The PDK used here is IHP SG13G2 with a modified .lib file: the timing, capacitance and power values were changed, while the .lef, .gds and wire RC files are unchanged. All results below are for the modified .lib, and differ from what the original PDK gives.

File: src/rtl/sipo_pkg.sv
// Shared types for the SIPO frame receiver.
// Holds the FSM state enum and the default word width.
package sipo_pkg;

  typedef enum logic [1:0] {
    IDLE   = 2'd0,
    SHIFT  = 2'd1,
    PARITY = 2'd2
  } state_t;

  localparam int DEF_WIDTH = 8;

endpackage

File: src/rtl/sipo_shift_stage.sv
// Shift register and bit counter for the SIPO receiver.
// Ports: clk, i_rst_n (sync, active-low), i_sin serial bit,
//   i_restart (bit 0 of new frame), i_shift, i_cnt_clr,
//   o_word (assembled word), o_bit_cnt.
module sipo_shift_stage #(
  parameter int WIDTH     = 8,
  parameter bit MSB_FIRST = 1'b1,
  parameter bit PAR_EN    = 1'b0,
  parameter int CW        = $clog2(WIDTH + 1)
) (
  input  logic             clk,
  input  logic             i_rst_n,
  input  logic             i_sin,
  input  logic             i_restart,
  input  logic             i_shift,
  input  logic             i_cnt_clr,
  output logic [WIDTH-1:0] o_word,
  output logic [CW-1:0]    o_bit_cnt
);

  logic [WIDTH-1:0] r_sreg;
  logic [CW-1:0]    r_cnt;
  logic [WIDTH-1:0] w_shifted;
  logic [WIDTH-1:0] w_first;

  assign w_shifted = MSB_FIRST ?
    {r_sreg[WIDTH-2:0], i_sin} :
    {i_sin, r_sreg[WIDTH-1:1]};

  // A restart shifts into an all-zero register.
  assign w_first = MSB_FIRST ?
    {{(WIDTH-1){1'b0}}, i_sin} :
    {i_sin, {(WIDTH-1){1'b0}}};

  always_ff @(posedge clk) begin
    if (!i_rst_n) begin
      r_sreg <= '0;
      r_cnt  <= '0;
    end else if (i_restart) begin
      r_sreg <= w_first;
      r_cnt  <= CW'(1);
    end else if (i_shift) begin
      r_sreg <= w_shifted;
      r_cnt  <= i_cnt_clr ? '0 : r_cnt + CW'(1);
    end else if (i_cnt_clr) begin
      r_cnt  <= '0;
    end
  end

  // With parity the word is complete in sreg before the
  // parity bit arrives; without it the last data bit is
  // still in flight, so the shifted value is the word.
  assign o_word    = PAR_EN ? r_sreg : w_shifted;
  assign o_bit_cnt = r_cnt;

endmodule

File: src/rtl/sipo_frame_receiver.sv
// SIPO frame receiver: FSM, holding register, overrun, parity.
// Ports: clk, reset (sync, active-low), sin/sin_valid/sync in,
//   dout/dout_valid/dout_ready out port, overrun/ovr_clr,
//   parity_err. Macro SIPO_PARITY_EN adds an even-parity bit.
module sipo_frame_receiver
  import sipo_pkg::*;
#(
  parameter int WIDTH     = DEF_WIDTH,
  parameter bit MSB_FIRST = 1'b1
) (
  input  logic             clk,
  input  logic             reset,
  input  logic             sin,
  input  logic             sin_valid,
  input  logic             sync,
  output logic [WIDTH-1:0] dout,
  output logic             dout_valid,
  input  logic             dout_ready,
  output logic             overrun,
  input  logic             ovr_clr,
  output logic             parity_err
);

  localparam int CW = $clog2(WIDTH + 1);
`ifdef SIPO_PARITY_EN
  localparam bit PAR_EN = 1'b1;
`else
  localparam bit PAR_EN = 1'b0;
`endif

  state_t           r_state;
  logic [WIDTH-1:0] r_dout;
  logic             r_valid;
  logic             r_ovr;

  logic [WIDTH-1:0] w_word;
  logic [CW-1:0]    w_cnt;
  logic             w_restart;
  logic             w_accept;
  logic             w_in_shift;
  logic             w_last_data;
  logic             w_complete;
  logic             w_free;

  assign w_restart   = sin_valid & sync;
  assign w_accept    = sin_valid & ~sync &
                       (r_state != IDLE);
  assign w_in_shift  = w_accept & (r_state == SHIFT);
  assign w_last_data = w_in_shift &
                       (w_cnt == CW'(WIDTH - 1));
  assign w_free      = ~r_valid | dout_ready;

`ifdef SIPO_PARITY_EN
  logic r_perr;
  logic w_perr;
  assign w_complete = w_accept & (r_state == PARITY);
  assign w_perr     = ^{w_word, sin};
`else
  assign w_complete = w_last_data;
`endif

  sipo_shift_stage #(
    .WIDTH     (WIDTH),
    .MSB_FIRST (MSB_FIRST),
    .PAR_EN    (PAR_EN),
    .CW        (CW)
  ) u_shift (
    .clk       (clk),
    .i_rst_n   (reset),
    .i_sin     (sin),
    .i_restart (w_restart),
    .i_shift   (w_in_shift),
    .i_cnt_clr (w_complete),
    .o_word    (w_word),
    .o_bit_cnt (w_cnt)
  );

  always_ff @(posedge clk) begin
    if (!reset) begin
      r_state <= IDLE;
      r_dout  <= '0;
      r_valid <= 1'b0;
      r_ovr   <= 1'b0;
`ifdef SIPO_PARITY_EN
      r_perr  <= 1'b0;
`endif
    end else begin
      if (w_restart) begin
        r_state <= SHIFT;
`ifdef SIPO_PARITY_EN
      end else if (w_last_data) begin
        r_state <= PARITY;
      end else if (w_complete) begin
        r_state <= SHIFT;
`endif
      end

      if (w_complete && w_free) begin
        r_dout  <= w_word;
        r_valid <= 1'b1;
`ifdef SIPO_PARITY_EN
        r_perr  <= w_perr;
`endif
      end else if (dout_ready) begin
        r_valid <= 1'b0;
      end

      // A drop on the clear edge wins.
      if (ovr_clr)
        r_ovr <= 1'b0;
      if (w_complete && !w_free)
        r_ovr <= 1'b1;
    end
  end

  assign dout       = r_dout;
  assign dout_valid = r_valid;
  assign overrun    = r_ovr;
`ifdef SIPO_PARITY_EN
  assign parity_err = r_perr;
`else
  assign parity_err = 1'b0;
`endif

endmodule

File: config.mk
export PLATFORM = ihp-sg13g2
export DESIGN_NAME = sipo_frame_receiver
export DESIGN_NICKNAME = d
export VERILOG_FILES = /design/src/rtl/sipo_pkg.sv /design/src/rtl/sipo_shift_stage.sv /design/src/rtl/sipo_frame_receiver.sv
export SDC_FILE = /design/constraint.sdc
export NUM_CORES = 1
export LEC_CHECK = 0
export BUFFER_PORTS_ARGS = -buffer_cell sg13g2_buf_1
export CAP_MARGIN = 40
export CELL_PAD_IN_SITES_DETAIL_PLACEMENT = 1
export CELL_PAD_IN_SITES_GLOBAL_PLACEMENT = 2
export CORE_MARGIN = 25
export CORE_UTILIZATION = 40
export CTS_CLUSTER_DIAMETER = 150
export DETAILED_ROUTE_END_ITERATION = 6
export HOLD_SLACK_MARGIN = 0.03
export LIB_FILES = /design/modified/sg13g2_stdcell_typ_1p20V_25C.lib
export PLACE_DENSITY = 0.92
export SLEW_MARGIN = 20
export SYNTH_ARGS = -nofsm -noshare
export SYNTH_HDL_FRONTEND = slang
export SYNTH_HIERARCHICAL = 1
export SYNTH_SLANG_ARGS = --single-unit
File: constraint.sdc
create_clock -name clk -period 1.4 [get_ports clk]
set_input_delay 0 -clock clk [delete_from_list [all_inputs] [get_ports clk]]
set_output_delay 0 -clock clk [all_outputs]
set_load 0.03 [all_outputs]
File: ihp-sg13g2_excerpts/config.mk
# From ihp-sg13g2/config.mk (excerpt)
# A value set with ?= is a default, which the design's own settings replace.
export DONT_USE_CELLS += \
sg13g2_lgcp_1 \
sg13g2_sighold \
sg13g2_slgcp_1 \
sg13g2_dfrbp_2
export MIN_ROUTING_LAYER    ?= Metal2
export MAX_ROUTING_LAYER    ?= Metal5
File: ihp-sg13g2_excerpts/tech.lef
# From ihp-sg13g2/lef/sg13g2_tech.lef (excerpt)
LAYER Metal1
  TYPE ROUTING ;
  DIRECTION HORIZONTAL ;
  PITCH 0.42 ;
  WIDTH 0.16 ;
END Metal1
LAYER Metal2
  TYPE ROUTING ;
  DIRECTION VERTICAL ;
  PITCH 0.48 ;
  WIDTH 0.20 ;
END Metal2
LAYER Metal3
  TYPE ROUTING ;
  DIRECTION HORIZONTAL ;
  PITCH 0.42 ;
  WIDTH 0.20 ;
END Metal3
LAYER Metal4
  TYPE ROUTING ;
  DIRECTION VERTICAL ;
  PITCH 0.48 ;
  WIDTH 0.20 ;
END Metal4
LAYER Metal5
  TYPE ROUTING ;
  DIRECTION HORIZONTAL ;
  PITCH 0.42 ;
  WIDTH 0.20 ;
END Metal5
# From ihp-sg13g2/lef/sg13g2_stdcell.lef (excerpt)
SITE CoreSite
  CLASS CORE ;
  SIZE 0.48 BY 3.78 ;
END CoreSite
File: ihp-sg13g2_excerpts/setRC.tcl
# From ihp-sg13g2/setRC.tcl (excerpt)
# kohm/um and pF/um, for estimates until the routed wires are extracted.
set_layer_rc -layer Metal2 -resistance 2.53519E-03 -capacitance 1.69121E-04
set_layer_rc -layer Metal3 -resistance 1.54329E-03 -capacitance 1.82832E-04
set_layer_rc -layer Metal4 -resistance 6.31424E-04 -capacitance 1.66454E-04
set_layer_rc -layer Metal5 -resistance 6.84051E-04 -capacitance 8.57431E-05
set_wire_rc -signal -resistance 2.07259E-03 -capacitance 1.73072E-04
set_wire_rc -clock -resistance 2.48603E-03 -capacitance 1.44812E-04
File: ihp-sg13g2_excerpts/modified/cells.lib
/* modified .lib (not the original values) */
/* An excerpt, not the whole library; the values are the modified ones that the flow read. Cells:
   for some kinds of gate, the type with the most instances after synthesis of the first run. It
   also covers part of the worst setup path after synthesis of the first run. Delay tables are given
   for some arcs of that path, cut to the rows and columns near its slews and loads. Where several
   tables fit an arc's edges, the slowest sets its delay; tables that set no delay on this path are
   left out. Further tables are examples, with their first few index points only. Other cells,
   attributes and tables are omitted. */
/* /design/modified/sg13g2_stdcell_typ_1p20V_25C.lib (modified) */
library (sg13g2_stdcell_typ_1p20V_25C) {
  delay_model : table_lookup;
  capacitive_load_unit (1,pf);
  leakage_power_unit : "1pW";
  time_unit : "1ns";
  voltage_unit : "1V";
  nom_voltage : 1.2;
  power_lut_template (POWER_7x7ds1) {
    variable_1 : input_transition_time;
    variable_2 : total_output_net_capacitance;
  }
  lu_table_template (TIMING_DELAY_7x7ds1) {
    variable_1 : input_net_transition;
    variable_2 : total_output_net_capacitance;
  }
  power_lut_template (passive_POWER_7x1ds1) {
    variable_1 : input_transition_time;
  }
  cell (sg13g2_a21oi_1) {
    area : 9.072;
    cell_leakage_power : 75.5548;
    pin (Y) {
      direction : "output";
      function : "!((A1*A2)+B1)";
      timing () {
        related_pin : "A1";
        timing_sense : negative_unate;
        timing_type : combinational;
        cell_rise (TIMING_DELAY_7x7ds1) {
          index_1 ("0.0186, 0.0966");
          index_2 ("0.001, 0.0234, 0.039");
          values ( \
            "0.0440956, 0.167981, 0.252612", \
            "0.0682889, 0.198492, 0.283522" \
          );
        }
      }
    }
    pin (A1) {
      direction : "input";
      capacitance : 0.00268239;
      rise_capacitance : 0.00265747;
      fall_capacitance : 0.00270731;
    }
    pin (A2) {
      direction : "input";
      capacitance : 0.00271405;
      rise_capacitance : 0.00275528;
      fall_capacitance : 0.00267281;
    }
    pin (B1) {
      direction : "input";
      capacitance : 0.00256168;
      rise_capacitance : 0.00262443;
      fall_capacitance : 0.00249893;
    }
  }
  cell (sg13g2_and2_1) {
    area : 9.072;
    cell_leakage_power : 55.044;
    pin (X) {
      direction : "output";
      function : "(A*B)";
      timing () {
        related_pin : "A";
        timing_sense : positive_unate;
        timing_type : combinational;
        cell_rise (TIMING_DELAY_7x7ds1) {
          index_1 ("0.0186, 0.0966");
          index_2 ("0.001, 0.0234, 0.039");
          values ( \
            "0.0424304, 0.0864525, 0.114422", \
            "0.0630318, 0.107677, 0.135598" \
          );
        }
      }
      internal_power () {
        related_pin : "B";
        rise_power (POWER_7x7ds1) {
          index_1 ("0.0186, 0.0966");
          index_2 ("0.001, 0.0234, 0.039");
          values ( \
            "0.00516508, 0.00543111, 0.00543266", \
            "0.00500213, 0.00524027, 0.00530394" \
          );
        }
      }
    }
    pin (A) {
      direction : "input";
      capacitance : 0.00294937;
      rise_capacitance : 0.00295147;
      fall_capacitance : 0.00294726;
    }
    pin (B) {
      direction : "input";
      capacitance : 0.0029419;
      rise_capacitance : 0.00300382;
      fall_capacitance : 0.00287998;
    }
  }
  cell (sg13g2_buf_1) {
    area : 7.2576;
    cell_leakage_power : 49.6426;
    pin (X) {
      direction : "output";
      function : "A";
      timing () {
        related_pin : "A";
        timing_sense : positive_unate;
        timing_type : combinational;
        cell_rise (TIMING_DELAY_7x7ds1) {
          index_1 ("0.0186, 0.0966, 0.174");
          index_2 ("0.001, 0.0234");
          values ( \
            "0.0472159, 0.109549", \
            "0.0788256, 0.141767", \
            "0.0985986, 0.16224" \
          );
        }
      }
    }
    pin (A) {
      direction : "input";
      capacitance : 0.00244446;
      rise_capacitance : 0.00247615;
      fall_capacitance : 0.00241277;
    }
  }
  cell (sg13g2_dfrbpq_1) {
    area : 48.9888;
    cell_leakage_power : 199.101;
    pin (Q) {
      direction : "output";
      function : "IQ";
      timing () {
        related_pin : "CLK";
        timing_sense : non_unate;
        timing_type : rising_edge;
        cell_rise (TIMING_DELAY_7x7ds1) {
          index_1 ("0.0186, 0.0966");
          index_2 ("0.001, 0.0234");
          values ( \
            "0.151623, 0.214909", \
            "0.188067, 0.251911" \
          );
        }
      }
    }
    pin (CLK) {
      direction : "input";
      capacitance : 0.0034898;
      rise_capacitance : 0.00374138;
      fall_capacitance : 0.00319628;
      internal_power () {
        rise_power (passive_POWER_7x1ds1) {
          index_1 ("0.0186, 0.0966");
          values ( \
            "0.00961072, 0.00927463" \
          );
        }
      }
    }
    pin (D) {
      direction : "input";
      capacitance : 0.00178872;
      rise_capacitance : 0.00177601;
      fall_capacitance : 0.00180145;
    }
    pin (RESET_B) {
      direction : "input";
      capacitance : 0.00640919;
      rise_capacitance : 0.0064217;
      fall_capacitance : 0.00639876;
    }
    ff (IQ,IQN) {
      clear : "RESET_B'";
      clocked_on : "CLK";
      next_state : "D";
    }
  }
  cell (sg13g2_inv_1) {
    area : 5.4432;
    cell_leakage_power : 38.432;
    pin (Y) {
      direction : "output";
      function : "!(A)";
      timing () {
        related_pin : "A";
        timing_sense : negative_unate;
        timing_type : combinational;
        cell_rise (TIMING_DELAY_7x7ds1) {
          index_1 ("0.0186, 0.0966");
          index_2 ("0.001, 0.0234");
          values ( \
            "0.0129558, 0.053485", \
            "0.025095, 0.0802488" \
          );
        }
      }
    }
    pin (A) {
      direction : "input";
      capacitance : 0.00252336;
      rise_capacitance : 0.0025689;
      fall_capacitance : 0.00247782;
    }
  }
  cell (sg13g2_mux2_1) {
    area : 18.144;
    cell_leakage_power : 182.291;
    pin (X) {
      direction : "output";
      function : "(!S*A0)+(S*A1)";
      timing () {
        related_pin : "S";
        timing_sense : negative_unate;
        timing_type : combinational;
        when : "(A0 * !A1)";
        cell_fall (TIMING_DELAY_7x7ds1) {
          index_1 ("0.174, 0.3294");
          index_2 ("0.001, 0.0234");
          values ( \
            "0.129488, 0.173633", \
            "0.149934, 0.194141" \
          );
        }
      }
      internal_power () {
        related_pin : "S";
        rise_power (POWER_7x7ds1) {
          index_1 ("0.0186, 0.0966");
          index_2 ("0.001, 0.0234, 0.039");
          values ( \
            "0.00508299, 0.00529613, 0.00531153", \
            "0.00503184, 0.00523417, 0.00526687" \
          );
        }
      }
    }
    pin (A0) {
      direction : "input";
      capacitance : 0.00244688;
      rise_capacitance : 0.00248425;
      fall_capacitance : 0.00240951;
    }
    pin (A1) {
      direction : "input";
      capacitance : 0.00253846;
      rise_capacitance : 0.00257567;
      fall_capacitance : 0.00250124;
    }
    pin (S) {
      direction : "input";
      capacitance : 0.00444427;
      rise_capacitance : 0.004485;
      fall_capacitance : 0.00440355;
    }
  }
  cell (sg13g2_nand2b_1) {
    area : 9.072;
    cell_leakage_power : 92.605;
    pin (Y) {
      direction : "output";
      function : "!(!A_N*B)";
    }
    pin (A_N) {
      direction : "input";
      capacitance : 0.00208523;
      rise_capacitance : 0.00211305;
      fall_capacitance : 0.0020574;
    }
    pin (B) {
      direction : "input";
      capacitance : 0.00281359;
      rise_capacitance : 0.00292365;
      fall_capacitance : 0.00270355;
    }
  }
  cell (sg13g2_nand3b_1) {
    area : 12.7008;
    pin (Y) {
      direction : "output";
      function : "!(!A_N*B*C)";
      timing () {
        related_pin : "C";
        timing_sense : negative_unate;
        timing_type : combinational;
        cell_fall (TIMING_DELAY_7x7ds1) {
          index_1 ("0.0186, 0.0966");
          index_2 ("0.001, 0.0234, 0.039");
          values ( \
            "0.0493925, 0.160975, 0.237411", \
            "0.0698818, 0.1861, 0.262946" \
          );
        }
      }
    }
    pin (A_N) {
      direction : "input";
      capacitance : 0.00206698;
      rise_capacitance : 0.00209484;
      fall_capacitance : 0.00203911;
    }
    pin (B) {
      direction : "input";
      capacitance : 0.00276497;
      rise_capacitance : 0.00286327;
      fall_capacitance : 0.00266666;
    }
    pin (C) {
      direction : "input";
      capacitance : 0.00278055;
      rise_capacitance : 0.00289337;
      fall_capacitance : 0.00266773;
    }
  }
  cell (sg13g2_nor2_1) {
    area : 7.2576;
    cell_leakage_power : 34.8279;
    pin (Y) {
      direction : "output";
      function : "!(A+B)";
    }
    pin (A) {
      direction : "input";
      capacitance : 0.00340556;
      rise_capacitance : 0.00337364;
      fall_capacitance : 0.00343748;
    }
    pin (B) {
      direction : "input";
      capacitance : 0.00326935;
      rise_capacitance : 0.0033519;
      fall_capacitance : 0.00318678;
    }
  }
  cell (sg13g2_nor4_2) {
    area : 21.7728;
    pin (Y) {
      direction : "output";
      function : "!(A+B+C+D)";
      timing () {
        related_pin : "A";
        timing_sense : negative_unate;
        timing_type : combinational;
        cell_rise (TIMING_DELAY_7x7ds1) {
          index_1 ("0.0966, 0.174");
          index_2 ("0.001, 0.0468, 0.078");
          values ( \
            "0.117528, 0.354423, 0.513559", \
            "0.13185, 0.371222, 0.530539" \
          );
        }
      }
    }
    pin (A) {
      direction : "input";
      capacitance : 0.00644995;
      rise_capacitance : 0.00637543;
      fall_capacitance : 0.00652445;
    }
    pin (B) {
      direction : "input";
      capacitance : 0.00640322;
      rise_capacitance : 0.00638379;
      fall_capacitance : 0.00642264;
    }
    pin (C) {
      direction : "input";
      capacitance : 0.00635271;
      rise_capacitance : 0.00638417;
      fall_capacitance : 0.00632125;
    }
    pin (D) {
      direction : "input";
      capacitance : 0.00619805;
      rise_capacitance : 0.00640492;
      fall_capacitance : 0.00599117;
    }
  }
  cell (sg13g2_o21ai_1) {
    area : 9.072;
    cell_leakage_power : 64.5864;
    pin (Y) {
      direction : "output";
      function : "!((A1+A2)*B1)";
      timing () {
        related_pin : "A1";
        timing_sense : negative_unate;
        timing_type : combinational;
        cell_rise (TIMING_DELAY_7x7ds1) {
          index_1 ("0.0186, 0.0966, 0.174");
          index_2 ("0.001, 0.0234, 0.039");
          values ( \
            "0.0487943, 0.163248, 0.241618", \
            "0.0696043, 0.186903, 0.265481", \
            "0.0831353, 0.207148, 0.286013" \
          );
        }
      }
    }
    pin (A1) {
      direction : "input";
      capacitance : 0.00387728;
      rise_capacitance : 0.00398381;
      fall_capacitance : 0.00377076;
    }
    pin (A2) {
      direction : "input";
      capacitance : 0.00384169;
      rise_capacitance : 0.00405667;
      fall_capacitance : 0.00362671;
    }
    pin (B1) {
      direction : "input";
      capacitance : 0.00369107;
      rise_capacitance : 0.00379456;
      fall_capacitance : 0.00358759;
    }
  }
  cell (sg13g2_or4_2) {
    area : 16.3296;
    cell_leakage_power : 66.3332;
    pin (X) {
      direction : "output";
      function : "(A+B+C+D)";
      timing () {
        related_pin : "A";
        timing_sense : positive_unate;
        timing_type : combinational;
        cell_rise (TIMING_DELAY_7x7ds1) {
          index_1 ("0.0186, 0.0966");
          index_2 ("0.001, 0.0468");
          values ( \
            "0.0714977, 0.14107", \
            "0.113251, 0.183053" \
          );
        }
      }
    }
    pin (A) {
      direction : "input";
      capacitance : 0.00236249;
      rise_capacitance : 0.00237231;
      fall_capacitance : 0.00235265;
    }
    pin (B) {
      direction : "input";
      capacitance : 0.00229552;
      rise_capacitance : 0.00232506;
      fall_capacitance : 0.00226598;
    }
    pin (C) {
      direction : "input";
      capacitance : 0.00226642;
      rise_capacitance : 0.00231124;
      fall_capacitance : 0.0022216;
    }
    pin (D) {
      direction : "input";
      capacitance : 0.00218782;
      rise_capacitance : 0.00228453;
      fall_capacitance : 0.0020911;
    }
  }
  cell (sg13g2_tiehi) {
    area : 7.2576;
    cell_leakage_power : 36.5816;
    pin (L_HI) {
      direction : "output";
      function : "1";
    }
  }
  cell (sg13g2_xor2_1) {
    area : 14.5152;
    cell_leakage_power : 140.461;
    pin (X) {
      direction : "output";
      function : "(A^B)";
      timing () {
        related_pin : "A";
        timing_sense : non_unate;
        timing_type : combinational;
        cell_rise (TIMING_DELAY_7x7ds1) {
          index_1 ("0.0186, 0.0966");
          index_2 ("0.001, 0.0234");
          values ( \
            "0.046981, 0.152534", \
            "0.0698717, 0.179014" \
          );
        }
      }
    }
    pin (A) {
      direction : "input";
      capacitance : 0.00557291;
      rise_capacitance : 0.00563924;
      fall_capacitance : 0.00550657;
    }
    pin (B) {
      direction : "input";
      capacitance : 0.00498154;
      rise_capacitance : 0.00506027;
      fall_capacitance : 0.00490282;
    }
  }
}
(results with the modified .lib)
-- Word-level counts from Yosys, hierarchy flattened
Cells that the tools add are included.
- register bits: 22
- latch bits: 0
- memory bits (writable): 0
- bits in read-only memories: 0
- bits of input ports: 7
- logic and storage cells: 38
- memories: 0
- add/sub/neg operators: 1
- $mul: 0
- divide/modulo/power cells: 0
- order comparisons: 0
- eq/ne operators: 1
- shift operators: 0
- mux-type cells: 10
- bitwise gates (word level): 9
- reduce and logical (&&, ||, !) cells: 9
- operators with widths (operator ; count):
    two-way mux 4 bit ; 3
    nonzero test 2 bit ; 4
    two-way mux 1 bit ; 7
    AND 1 bit ; 5
    adder 4 x 1 -> 4 bit, second input constant ; 1
    equality test 4 x 3 -> 1 bit, second input constant ; 1
    inverter 1 bit ; 3
    nonzero test 3 bit ; 1
    logical AND 1 bit ; 2
    OR reduction 2 bit ; 1
    zero test 1 bit ; 1
    bitwise OR 1 bit ; 1

-- Longest topological paths before layout
Gate-level depths: netlist of the first run.
- word-level depth: 8
- depth in mapped cells: 5
- mapped depth without buffers: 5

-- Cells and area by module
The synthesis of the first run kept the hierarchy.
- modules (own cells, without submodules) (module ; instances ; cells each ; area each (µm²)):
    sipo_frame_receiver ; 1 ; 56 ; 1025.1
    sipo_shift_stage ; 1 ; 49 ; 909.0

-- Worst setup path before layout of the first run
OpenSTA, ideal clock, no wires.
- kind: reg-to-reg
- start: reg r_state[0]
- end: reg r_dout[0] (netlist: dout[0])
- data arrival time: 0.726 ns
- data required time: 1.285 ns
- path slack: 0.560 ns
- cell stages (with the launch flop): 4
- cell sequence: dfrbpq_1 nand3b_1 nor4_2 mux2_1
- longest elaborated chain between the ends: 4
- RTL lines (item ; line ; source):
    start: declaration ; sipo_frame_receiver.sv:31 ; state_t r_state;
    start signal: assignment ; sipo_frame_receiver.sv:80 ; r_state <= IDLE;
    start signal: assignment ; sipo_frame_receiver.sv:89 ; r_state <= SHIFT;
    AND 1 bit ; sipo_frame_receiver.sv:46 ; assign w_accept = sin_valid & ~sync &
    AND 1 bit * ; sipo_frame_receiver.sv:48 ; assign w_in_shift = w_accept & (r_state == SHIFT);
    AND 1 bit * ; sipo_frame_receiver.sv:49 ; assign w_last_data = w_in_shift &
    logical AND 1 bit * ; sipo_frame_receiver.sv:98 ; if (w_complete && w_free) begin
    end signal: assignment ; sipo_frame_receiver.sv:99 ; r_dout <= w_word;
    end: declaration ; sipo_frame_receiver.sv:32 ; logic [WIDTH-1:0] r_dout;
Every way passes the cells marked *; elsewhere a longest branch is shown, timed or not.
A chain may end at the register's enable or synchronous reset.

-- Final worst setup path of the first run
- start: reg r_state[0]
- end: reg r_dout[6] (netlist: dout[6])
Same word-level chain as after synthesis.

-- Cells and area after synthesis of the first run, for the excerpt's cell types
- cells by type (cell ; count ; area (µm²)):
    dfrbpq_1 ; 22 ; 1077.8
    and2_1 ; 19 ; 172.4
    mux2_1 ; 9 ; 163.3
    nand2b_1 ; 9 ; 81.6
    a21oi_1 ; 8 ; 72.6
    inv_1 ; 4 ; 21.8
    xor2_1 ; 3 ; 43.5
    buf_1 ; 3 ; 21.8
    nor2_1 ; 3 ; 21.8
    tiehi ; 2 ; 14.5
    nor4_2 ; 1 ; 21.8
    or4_2 ; 1 ; 16.3
    nand3b_1 ; 1 ; 12.7
    o21ai_1 ; 1 ; 9.1
    types not in the excerpt (11) ; 19 ; 183.3
    total ; 105 ; 1934.2

-- Slew, load and delay along the worst setup path after synthesis of the first run
OpenSTA, ideal clock, no wires.
- kind: reg-to-reg
- clock arrival at the launching flip-flop: 0.0000 ns
- arc by arc (cell ; pins ; transitions ; input slew (ns) ; fanout ; load (pF) ; cell delay (ns) ; output arrival (ns)):
    dfrbpq_1 ; CLK->Q ; rise->rise ; 0.0000 ; 2 ; 0.0063 ; 0.1578 ; 0.1578
    nand3b_1 ; C->Y ; rise->fall ; 0.0362 ; 4 ; 0.0137 ; 0.1180 ; 0.2758
    nor4_2 ; A->Y ; fall->rise ; 0.1135 ; 8 ; 0.0359 ; 0.3015 ; 0.5773
    mux2_1 ; S->X ; rise->fall ; 0.3063 ; 1 ; 0.0018 ; 0.1485 ; 0.7258
- data arrival time: 0.7258 ns
- data required time: 1.2854 ns
- path slack: 0.5596 ns

(results with the modified .lib)
==> impl_metrics.py, run 1 <==
metrics = {
    "status": {
        "outcome": "finished, final reports clean",
    },
    "cts": {
        "cts.sinks": 22,
        "cts_root_buf": "buf_2",
        "clock_latency_ps": 190,
        "htree_levels": 2,
        "cts_buffer_depth": 2,
        "cts_tree": "done",
        "cts_buffers": 5,
        "post-cts-setup-buffers": 0,
        "hold_buffers": 3,
        "cts.clk_slew.worst_paths_ps": 70,
        "cts.repair.resized": 0,
    },
    "grt": {
        "track_usage_pct": 3.09,
        "grt_first_pass_wirelength_um": 4770,
        "antenna_found_initial": 0,
        "grt_pass1_vias": 799,
        "grt_start_max_net_pins": 9,
        "grt-ovfl-total": 0,
    },
    "floorplanning": {
        "fp.dieH_um": 120,
        "n_tap_cell": 0,
        "io-pin-count": 18,
        "die_w_um": 120,
        "fp-row-count": 18,
        "core_um2": 4670,
        "start_util_pct": 41.4,
        "dieArea_um2": 14300,
    },
    "placement": {
        "gp_congestion": 0.502,
        "io_buffers": 16,
        "dp_hpwl_um": 2470,
    },
    "timing": {
        "max_slew_margin_pct": 85.6,
        "worstMarginPinSlew_ps": 362,
        "setup_tns_ps": 0,
        "finalClockSkew_ps": 5.71,
        "rsz0062_at_grt": "no",
        "setup_viol": 0,
        "hold_violations": 0,
        "drv_fanout": 0,
        "slew_viol_final": 0,
        "max_freq_mhz": 1060,
        "fin_crit_sh_pct": 67.7,
        "period_needed_ps": 948,
    },
    "layout": {
        "nets": 159,
        "diodes": 0,
        "multiInputGateArea_um2": 777,
        "seq_area_um2": 1080,
        "fillers": 342,
        "drive_above_1_share_pct": 7.89,
        "area_growth_pct": 19.9,
    },
    "pwr": {
        "power_mw": 1.03,
        "p_leak_nw": 83.4,
        "vdd_drop_max_mv": 2.48,
        "power_density_nw_per_um2": 443,
    },
    "setup_path": {
        "arrival_ps": 1030,
        "path_class": "reg -> reg",
        "cp_max_fo": 8,
        "slowest_stage": "nor4_2",
        "worstPathCellList": "nand3b_1 -> nor4_2 -> mux2_1",
        "crit_required_ps": 1480,
        "path_buf_inv": 0,
        "start_kind": "flop",
        "crit_path_max_incr_delay_ps": 350,
        "end_kind": "flop",
        "crit_family": "simple AND/OR/NAND/NOR gates",
    },
    "route": {
        "route.detailed.drc": 0,
        "post_drt_wl_per_cell_um": 20.3,
        "first_pass_iters": 4,
        "detail-route-antenna-nets": 0,
        "drt-total-wl_um": 3080,
        "vias": 731,
        "drt-vias-per-instance": 4.81,
        "drt_iter0_drc": 25,
    },
    "min_path": {
        "hold_path.class": "in -> reg",
    },
    "logic_synthesis": {
        "synth_ff_type": "dfrbpq_1",
        "syn_area_per_cell_um2": 18.4,
        "synth_comb_area_leader": "simple AND/OR/NAND/NOR gates",
        "synth_top_cell_by_area": "dfrbpq_1",
        "synthXorXnorAreaFrac_pct": 3.00,
        "yosysWarningCount": 4,
        "synth-seq-cells": 22,
        "synth.distinct_cells": 25,
        "synth_cells": 105,
        "yosysSeqAreaShare_pct": 55.7,
        "synthTopCellsByArea": "dfrbpq_1 (56%), and2_1 (8.9%), mux2_1 (8.4%)",
        "yosysMostFrequentCell": "dfrbpq_1",
        "synth_top_area_share_pct": 55.7,
        "ys_top_cells_by_count": "dfrbpq_1 (22), and2_1 (19), mux2_1 (9), nand2b_1 (9)",
        "synth.mux.area_fraction_pct": 8.44,
        "syn_area_um2": 1930,
        "synth-compound-area-share_pct": 4.22,
        "synthSimpleGateAreaFrac_pct": 24.5,
    },
    "flow_run": {
        "maxCapViolCount": 0,
    },
}
[stage by stage]
step	setup WS, ps	hold WS, ps	area [um^2]	cells	utilization [%]
after floorplan	560	66.7	2080	125	-
after global placement	475	182	2200	142	47.0
after detailed placement	460	186	2200	142	47.0
after CTS	437	32.6	2320	152	49.7
after global routing	328	48.6	2320	152	49.7
final	452	38.6	2320	152	49.7
[routing by layer]
layer,part of all wire (%),GRT usage (%),wire (um),vias up
Metal1,-,-,-,426
Metal2,60,8.44,1860,302
Metal3,40,4.41,1220,3
Metal4,0.23,0,7,0
Metal5,0,0,0,-
[registers in the layout (all words and copies together) (netlist names)]
| register | flops |
|---|---|
| dout | 8 |
| dout_valid | 1 |
| overrun | 1 |
| r_state | 1 |
| u_shift/o_bit_cnt | 4 |
| u_shift/r_sreg | 7 |
[cells by family (layout without fill, tap and decap cells)]
kind of cell           Yosys count  count (layout)
AND/OR/NAND/NOR                 50              50
buffers and inverters            8              35
AO/OA/AOI/OAI                    9               9
XOR/XNOR                         4               4
flip-flops                      22              22
multiplexers                     9               9
other                            3              23
[final cells by class]
| class | count | area share [%] |
|---|---|---|
| Timing Repair Buffer | 24 | 8.69 |
| Sequential cell | 22 | 46.5 |
| Multi-Input combinational cell | 72 | 33.5 |
| Tie cell | 23 | 7.20 |
| Inverter | 4 | 0.939 |
| Clock buffer | 7 | 3.21 |
[where the power goes]
group          switching (mW)  internal, mW
clock network           0.148        0.0947
registers             0.00340         0.738
logic                  0.0296        0.0143
total                   0.181         0.847
[placed cells by master, fill, tap and decap left out, drive strengths merged]
master | netlist | final
buf | 4 | 28
dfrbpq | 22 | 22
tiehi | 2 | 22
and2 | 19 | 19
nand2b | 9 | 9
mux2 | 9 | 9
nand2 | 9 | 9
a21oi | 8 | 8
inv | 4 | 4
nor2 | 3 | 3
dlygate4sd3 | 0 | 3
xor2 | 3 | 3
nor3 | 3 | 3
nand3b | 1 | 1
or3 | 1 | 1
nor2b | 1 | 1
nor4 | 1 | 1
or4 | 1 | 1
tielo | 1 | 1
xnor2 | 1 | 1
o21ai | 1 | 1
nand3 | 1 | 1
nand4 | 1 | 1
[path summary, 6_finish.rpt]
kind,startpoint,end,slack (ps),cells after the start
worst min-delay path,sin_valid,r_state[0],40,4
worst max register to register,r_state[0],dout[6],450,3
worst min register to register,overrun,overrun,290,2
worst max-delay path,r_state[0],dout[6],450,3
[worst reg2reg max path: stages (launching register included)]
cell,delay [ps]
dfrbpq_1,190
nand3b_1,140
nor4_2,350
mux2_1,160
Power figures use the tool's default switching activity.
==> inputs of run 2 (changes only) <==
--- a/config.mk
+++ b/config.mk
@@ -5,17 +5,19 @@
 export SDC_FILE = /design/constraint.sdc
 export NUM_CORES = 1
 export LEC_CHECK = 0
+export ABC_AREA = 1
 export BUFFER_PORTS_ARGS = -buffer_cell sg13g2_buf_1
 export CAP_MARGIN = 40
 export CELL_PAD_IN_SITES_DETAIL_PLACEMENT = 1
 export CELL_PAD_IN_SITES_GLOBAL_PLACEMENT = 2
+export CORE_ASPECT_RATIO = 0.75
 export CORE_MARGIN = 25
-export CORE_UTILIZATION = 40
+export CORE_UTILIZATION = 33
 export CTS_CLUSTER_DIAMETER = 150
 export DETAILED_ROUTE_END_ITERATION = 6
 export HOLD_SLACK_MARGIN = 0.03
 export LIB_FILES = /design/modified/sg13g2_stdcell_typ_1p20V_25C.lib
-export PLACE_DENSITY = 0.92
+export PLACE_DENSITY = 0.85
 export SLEW_MARGIN = 20
 export SYNTH_ARGS = -nofsm -noshare
 export SYNTH_HDL_FRONTEND = slang
==> constraint.sdc (replaced) <==
create_clock -name clk -period 0.8 [get_ports clk]
set_input_delay 0 -clock clk [delete_from_list [all_inputs] [get_ports clk]]
set_output_delay 0 -clock clk [all_outputs]
set_load 0.03 [all_outputs]
(results with the modified .lib)
==> run 2 against run 1 <==
Critical path depth is 6 higher. Sequential share of layout area down 8.6 points. Global-route usage is 0.53 points higher. Combinational power grew to 2.5 times the previous value. Critical path type unchanged.
==> impl_metrics.py, run 2 <==
metrics = {
    "cts": {
        "clock_latency_ps": 190,
        "cts_buffer_depth": 2,
        "cts_buffers": 5,
        "cts_root_buf": "buf_4",
        "cts.sinks": 22,
        "cts_tree": "done",
        "cts.clk_slew.worst_paths_ps": 40,
        "htree_levels": 2,
    },
    "pwr": {
        "vdd_drop_max_mv": 7.44,
        "internal_power_mw": 1.59,
        "power_mw": 1.96,
        "p_sw_share_pct": 18.7,
        "p_seq_share_pct": 67.2,
        "p_leak_nw": 134,
        "combPwrFrac_pct": 5.6,
        "power.switching_mw": 0.365,
        "power_density_nw_per_um2": 686,
        "p_clk_share_pct": 27.2,
    },
    "layout": {
        "final_area_um2": 2860,
        "nets": 229,
        "fillers": 490,
        "drive_above_1_share_pct": 25.2,
        "area_growth_pct": 23.1,
        "diodes": 0,
        "final_cell_mix": "inv_1 (39), buf_1 (27), nand2_2 (23)",
        "final_common_cell": "inv_1",
        "largest_register_ffs": 8,
    },
    "logic_synthesis": {
        "synth_comb_area_leader": "simple AND/OR/NAND/NOR gates",
        "synth_cells": 163,
        "synth.distinct_cells": 23,
        "synth.mux.area_fraction_pct": 0,
        "synthXorXnorAreaFrac_pct": 0,
        "synth-compound-area-share_pct": 3.91,
        "yosysSeqAreaShare_pct": 46.4,
        "synthTopCellsByArea": "dfrbpq_1 (46%), nand2_2 (9.9%), inv_1 (9.1%)",
        "synthSimpleGateAreaFrac_pct": 33.2,
        "syn_area_um2": 2320,
        "synth_top_cell_by_area": "dfrbpq_1",
        "synth_top_area_share_pct": 46.4,
        "synth-seq-cells": 22,
        "yosysWarningCount": 4,
        "yosysMostFrequentCell": "inv_1",
        "syn_area_per_cell_um2": 14.2,
        "synth_ff_type": "dfrbpq_1",
        "ys_top_cells_by_count": "inv_1 (39), dfrbpq_1 (22), nand2_2 (21), nand2_1 (19)",
    },
    "placement": {
        "io_buffers": 16,
        "dpl_cell_area_um2": 2600,
        "gp_congestion": 0.482,
        "dp_hpwl_um": 3590,
    },
    "setup_path": {
        "r2r-end": "u_shift/o_bit_cnt[0]",
        "arrival_ps": 880,
        "path_class": "reg -> reg",
        "start_kind": "flop",
        "cp_max_fo": 5,
        "rrSetupSlack_ps": 4,
        "rr_worst_depth": 9,
        "reg2reg_from": "r_state[0]",
        "crit_required_ps": 880,
        "end_kind": "flop",
    },
    "timing": {
        "hold_violations": 0,
        "worstMarginPinSlew_ps": 236,
        "max_freq_mhz": 1260,
        "slew_viol_final": 0,
        "finalClockSkew_ps": 2.84,
        "setup_viol": 0,
        "max_slew_margin_pct": 90.6,
        "rsz0062_at_grt": "yes",
        "drv_fanout": 0,
        "fin_crit_sh_pct": 99.5,
        "period_needed_ps": 796,
    },
    "floorplanning": {
        "io-pin-count": 18,
        "core_um2": 6530,
        "die_w_um": 147,
        "fp-row-count": 18,
        "start_util_pct": 35.5,
        "n_tap_cell": 0,
        "dieArea_um2": 18000,
        "fp.dieH_um": 123,
    },
    "min_path": {
        "whs_path_depth": 4,
        "hold_path.class": "in -> reg",
        "hold_start": "sync",
        "hold_end": "r_state[0]",
    },
    "route": {
        "first_pass_iters": 4,
        "drt_iter0_drc": 67,
        "route.detailed.drc": 0,
        "vias": 1043,
        "drt-vias-per-instance": 4.70,
        "detail-route-antenna-nets": 0,
        "drt-total-wl_um": 4550,
        "post_drt_wl_per_cell_um": 20.5,
    },
    "grt": {
        "grt_start_max_net_pins": 9,
        "track_usage_pct": 3.62,
        "antenna_found_initial": 0,
        "grt-ovfl-total": 0,
        "grt_pass1_vias": 1094,
        "grt_first_pass_wirelength_um": 7230,
    },
    "status": {
        "outcome": "finished, final reports clean",
    },
    "flow_run": {
        "maxCapViolCount": 0,
    },
}
[run 2: changes by cell type after synthesis, moves of 4 or more]
cell and change:
and2_1 -16, inv_1 +35, mux2_1 -9, nand2_1 +11, nand2_2 +20, nand2b_1 -6, nand3_1 +8, nand4_1 +7
nor2b_2 +9, o21ai_1 +4
[run 2: how the worst max path moves through the flow]
stage                     startpoint              endpoint  cells past startpoint
final                     r_state[0]  u_shift/o_bit_cnt[0]                      9
after global routing      r_state[0]  u_shift/o_bit_cnt[2]                      8
after CTS                 r_state[0]               dout[1]                      7
after detailed placement  r_state[0]  u_shift/o_bit_cnt[2]                      8
after global placement    r_state[0]               dout[7]                      5
after floorplan           r_state[0]  u_shift/o_bit_cnt[2]                     10
[run 2: cells by family after synthesis]
group	count (synthesis)
AO/OA/AOI/OAI	10
buffers and inverters	49
flip-flops	22
other	3
AND/OR/NAND/NOR	79
[run 2: layer usage]
layer | track usage (%) | wire length (um)
Metal5 | 0 | 0
Metal4 | 0 | 44
Metal3 | 4.90 | 1700
Metal2 | 10.2 | 2800
[run 2: area by class of cell]
| type | instances | area [um^2] | share of cell area, % |
|---|---|---|---|
| tie cells | 23 | 167 | 5.84 |
| repair buffers | 39 | 390 | 13.7 |
| clock buffers | 7 | 102 | 3.56 |
| inverters | 42 | 245 | 8.57 |
| flip-flops and latches | 22 | 1080 | 37.8 |
| multi-input cells | 89 | 873 | 30.5 |
[run 2: per-stage QoR]
step / TNS, ps / utilization, % / worst slack [ps] / instances / hold WS, ps
floorplan: 0 / - / 18.8 / 183 / 67.1
global placement: 0 / 39.8 / 59.4 / 204 / 188
detailed placement: -8.07 / 39.8 / -8.07 / 204 / 199
CTS: 0 / 43.2 / 7.19 / 219 / 39.7
global route: -269 / 43.8 / -39.4 / 222 / 51.0
finish: 0 / 43.8 / 3.69 / 222 / 47.7
[run 2: power groups by stage]
stage	clock network, mW	logic (mW)	registers [mW]
floorplan	0	0.0686	1.33
global placement	0	0.0868	1.33
detailed placement	0	0.0896	1.33
CTS	0.552	0.105	1.32
global route	0.595	0.124	1.32
finish	0.533	0.110	1.32
[run 2: repair_timing]
| item | in CTS | in global routing |
|---|---|---|
| cloned | 0 | 0 |
| setup buffers | 3 | 3 |
| setup endpoints to repair | 4 | 13 |
| pin swaps | 3 | 4 |
| hold buffers | 5 | 0 |
| hold endpoints to repair | 3 | 0 |
| resized for setup | 2 | 6 |
[run 2: critical path: stages, from the launching register on]
cell	delay, ps
dfrbpq_2	190
nand2_2	40
nor2b_2	100
buf_2	100
and2_2	80
nor2_2	40
nand2b_1	30
nand3_1	60
nand2_1	30
inv_1	20
==> inputs of run 3 (changes only) <==
--- a/config.mk
+++ b/config.mk
@@ -12,12 +12,13 @@
 export CELL_PAD_IN_SITES_GLOBAL_PLACEMENT = 2
 export CORE_ASPECT_RATIO = 0.75
 export CORE_MARGIN = 25
-export CORE_UTILIZATION = 33
+export CORE_UTILIZATION = 36
 export CTS_CLUSTER_DIAMETER = 150
 export DETAILED_ROUTE_END_ITERATION = 6
 export HOLD_SLACK_MARGIN = 0.03
 export LIB_FILES = /design/modified/sg13g2_stdcell_typ_1p20V_25C.lib
-export PLACE_DENSITY = 0.85
+export PLACE_DENSITY = 0.87
+export SETUP_SLACK_MARGIN = 0.5
 export SLEW_MARGIN = 20
 export SYNTH_ARGS = -nofsm -noshare
 export SYNTH_HDL_FRONTEND = slang
==> constraint.sdc (replaced) <==
create_clock -name clk -period 0.9 [get_ports clk]
set_input_delay 0 -clock clk [delete_from_list [all_inputs] [get_ports clk]]
set_output_delay 0 -clock clk [all_outputs]
set_load 0.03 [all_outputs]
(results with the modified .lib)
==> run 3 against run 2 <==
Maximum frequency is 2.0% higher. Final area is 4.4% higher. Largest power group unchanged. Power is 10% lower. Utilization is 3.8 points higher. Die area is 5.3% lower.
==> impl_metrics.py, run 3 (synthesis gave the netlist of run 2 again) <==
metrics = {
    "status": {
        "outcome": "finished, final reports clean",
    },
    "pwr": {
        "vdd_drop_max_mv": 3.48,
        "combPwrFrac_pct": 5.2,
        "p_sw_share_pct": 18.9,
        "p_seq_share_pct": 66.9,
        "power.switching_mw": 0.333,
        "p_clk_share_pct": 27.9,
        "power_density_nw_per_um2": 589,
        "p_leak_nw": 121,
        "internal_power_mw": 1.42,
    },
    "min_path": {
        "hold_start": "sin",
        "hold_path.class": "in -> reg",
    },
    "grt": {
        "metal2_usage_pct": 9.10,
        "antenna_found_initial": 0,
        "track_usage_pct": 3.48,
        "grt-ovfl-total": 0,
        "grt_first_pass_wirelength_um": 6500,
        "grt_use_metal4_pct": 0,
        "busiest_layer": "Metal2",
        "use_metal3_pct": 5.25,
        "grt_start_max_net_pins": 9,
        "grt_pass1_vias": 1100,
    },
    "timing": {
        "max_slew_margin_pct": 91.2,
        "finalClockSkew_ps": 4.44,
        "rsz0062_at_grt": "yes",
        "worstMarginPinSlew_ps": 220,
        "hold_violations": 0,
        "max_freq_mhz": 1280,
        "setup_viol": 0,
        "fin_crit_sh_pct": 86.8,
        "setup_tns_ps": 0,
        "period_needed_ps": 781,
        "slew_viol_final": 0,
        "drv_fanout": 0,
    },
    "floorplanning": {
        "die_w_um": 143,
        "io-pin-count": 18,
        "fp-row-count": 18,
        "n_tap_cell": 0,
        "dieArea_um2": 17100,
        "core_um2": 6270,
        "start_util_pct": 37.0,
        "fp.dieH_um": 120,
    },
    "setup_path": {
        "cp_max_fo": 8,
        "arrival_ps": 850,
        "path_class": "reg -> reg",
        "crit_required_ps": 970,
        "crit_family": "simple AND/OR/NAND/NOR gates",
        "worstPathCellList": "nand2_2 -> nor2b_2 -> nand3_1 -> buf_8 -> nand2_2 -> nand2_2 -> nor2b_2",
        "crit_path_max_incr_delay_ps": 190,
        "slowest_stage": "dfrbpq_2",
        "cpMostUsedCell": "nand2_2",
        "start_kind": "flop",
        "path_buf_inv": 1,
        "startpoint": "r_state[0]",
        "end_kind": "flop",
        "reg2reg_from": "r_state[0]",
    },
    "cts": {
        "cts_root_buf": "buf_4",
        "cts.clk_slew.worst_paths_ps": 50,
        "cts_buffers": 5,
        "clock_latency_ps": 190,
        "cts_buffer_depth": 2,
        "cts.sinks": 22,
        "htree_levels": 2,
        "cts_tree": "done",
    },
    "layout": {
        "area_growth_pct": 28.5,
        "diodes": 0,
        "nets": 223,
        "final_common_cell": "inv_1",
        "final_area_um2": 2980,
        "largest_register_ffs": 8,
        "drive_above_1_share_pct": 37.8,
        "fin_util_pct": 47.6,
        "final_cell_mix": "inv_1 (39), nand2_2 (25), tiehi (22)",
    },
    "placement": {
        "io_buffers": 16,
        "gp_congestion": 0.501,
        "dp_hpwl_um": 3150,
        "dpl_cell_area_um2": 2530,
    },
    "route": {
        "post_drt_wl_per_cell_um": 18.7,
        "drt-vias-per-instance": 4.65,
        "drt_iter0_drc": 20,
        "drt-total-wl_um": 4060,
        "route.detailed.drc": 0,
        "detail-route-antenna-nets": 0,
        "vias": 1008,
        "first_pass_iters": 3,
    },
    "flow_run": {
        "maxCapViolCount": 0,
    },
}
-- run 3: stage by stage --
step | setup slack, ps | power (mW) | cells | hold slack [ps]
after CTS | 129 | 1.76 | 210 | -3.04
after floorplan | 174 | 1.25 | 183 | 67.0
final | 119 | 1.76 | 217 | 2.09
after detailed placement | 90.3 | 1.26 | 199 | 201
after global placement | 124 | 1.26 | 199 | 195
after global routing | 66.7 | 1.82 | 217 | 6.99
-- run 3: worst paths after layout --
path,cells past startpoint,end,slack [ps]
setup / recovery,7,dout[4],120
hold / removal,3,u_shift/r_sreg[0],2
setup reg to reg,7,dout[4],120
hold reg to reg,2,u_shift/o_bit_cnt[3],290
-- run 3: power by group through the flow --
stage / Combinational [mW] / Sequential [mW] / Clock, mW
after floorplan: 0.0624 / 1.19 / 0
after global placement: 0.0705 / 1.19 / 0
after detailed placement: 0.0729 / 1.19 / 0
after CTS: 0.0798 / 1.17 / 0.507
after global routing: 0.105 / 1.17 / 0.546
final: 0.0917 / 1.17 / 0.491
-- run 3: cell type report --
cell class	instances	area (um^2)
Clock buffer	8	109
Timing Repair Buffer	33	477
Sequential cell	22	1100
Multi-Input combinational cell	89	884
Fill cell	461	3290
Inverter	42	245
Tie cell	23	167
-- run 3: tightest hold or removal path, delay by kind of cell --
family	cells	cell delay (ps)
AOI/OAI and AO/OA	2	100
buffers and inverters	1	60
-- run 3: metal layers --
metal	routed length [um]	vias to the layer above
Metal3	1610	2
Metal4	17	0
Metal5	0	-
Metal1	-	579
Metal2	2440	427
-- run 3: timing repair --
item	in CTS	in global routing
setup buffers	3	7
endpoints found under the hold margin	3	2
endpoints found under the setup margin	31	32
pin swaps	1	3
resized for setup	48	9
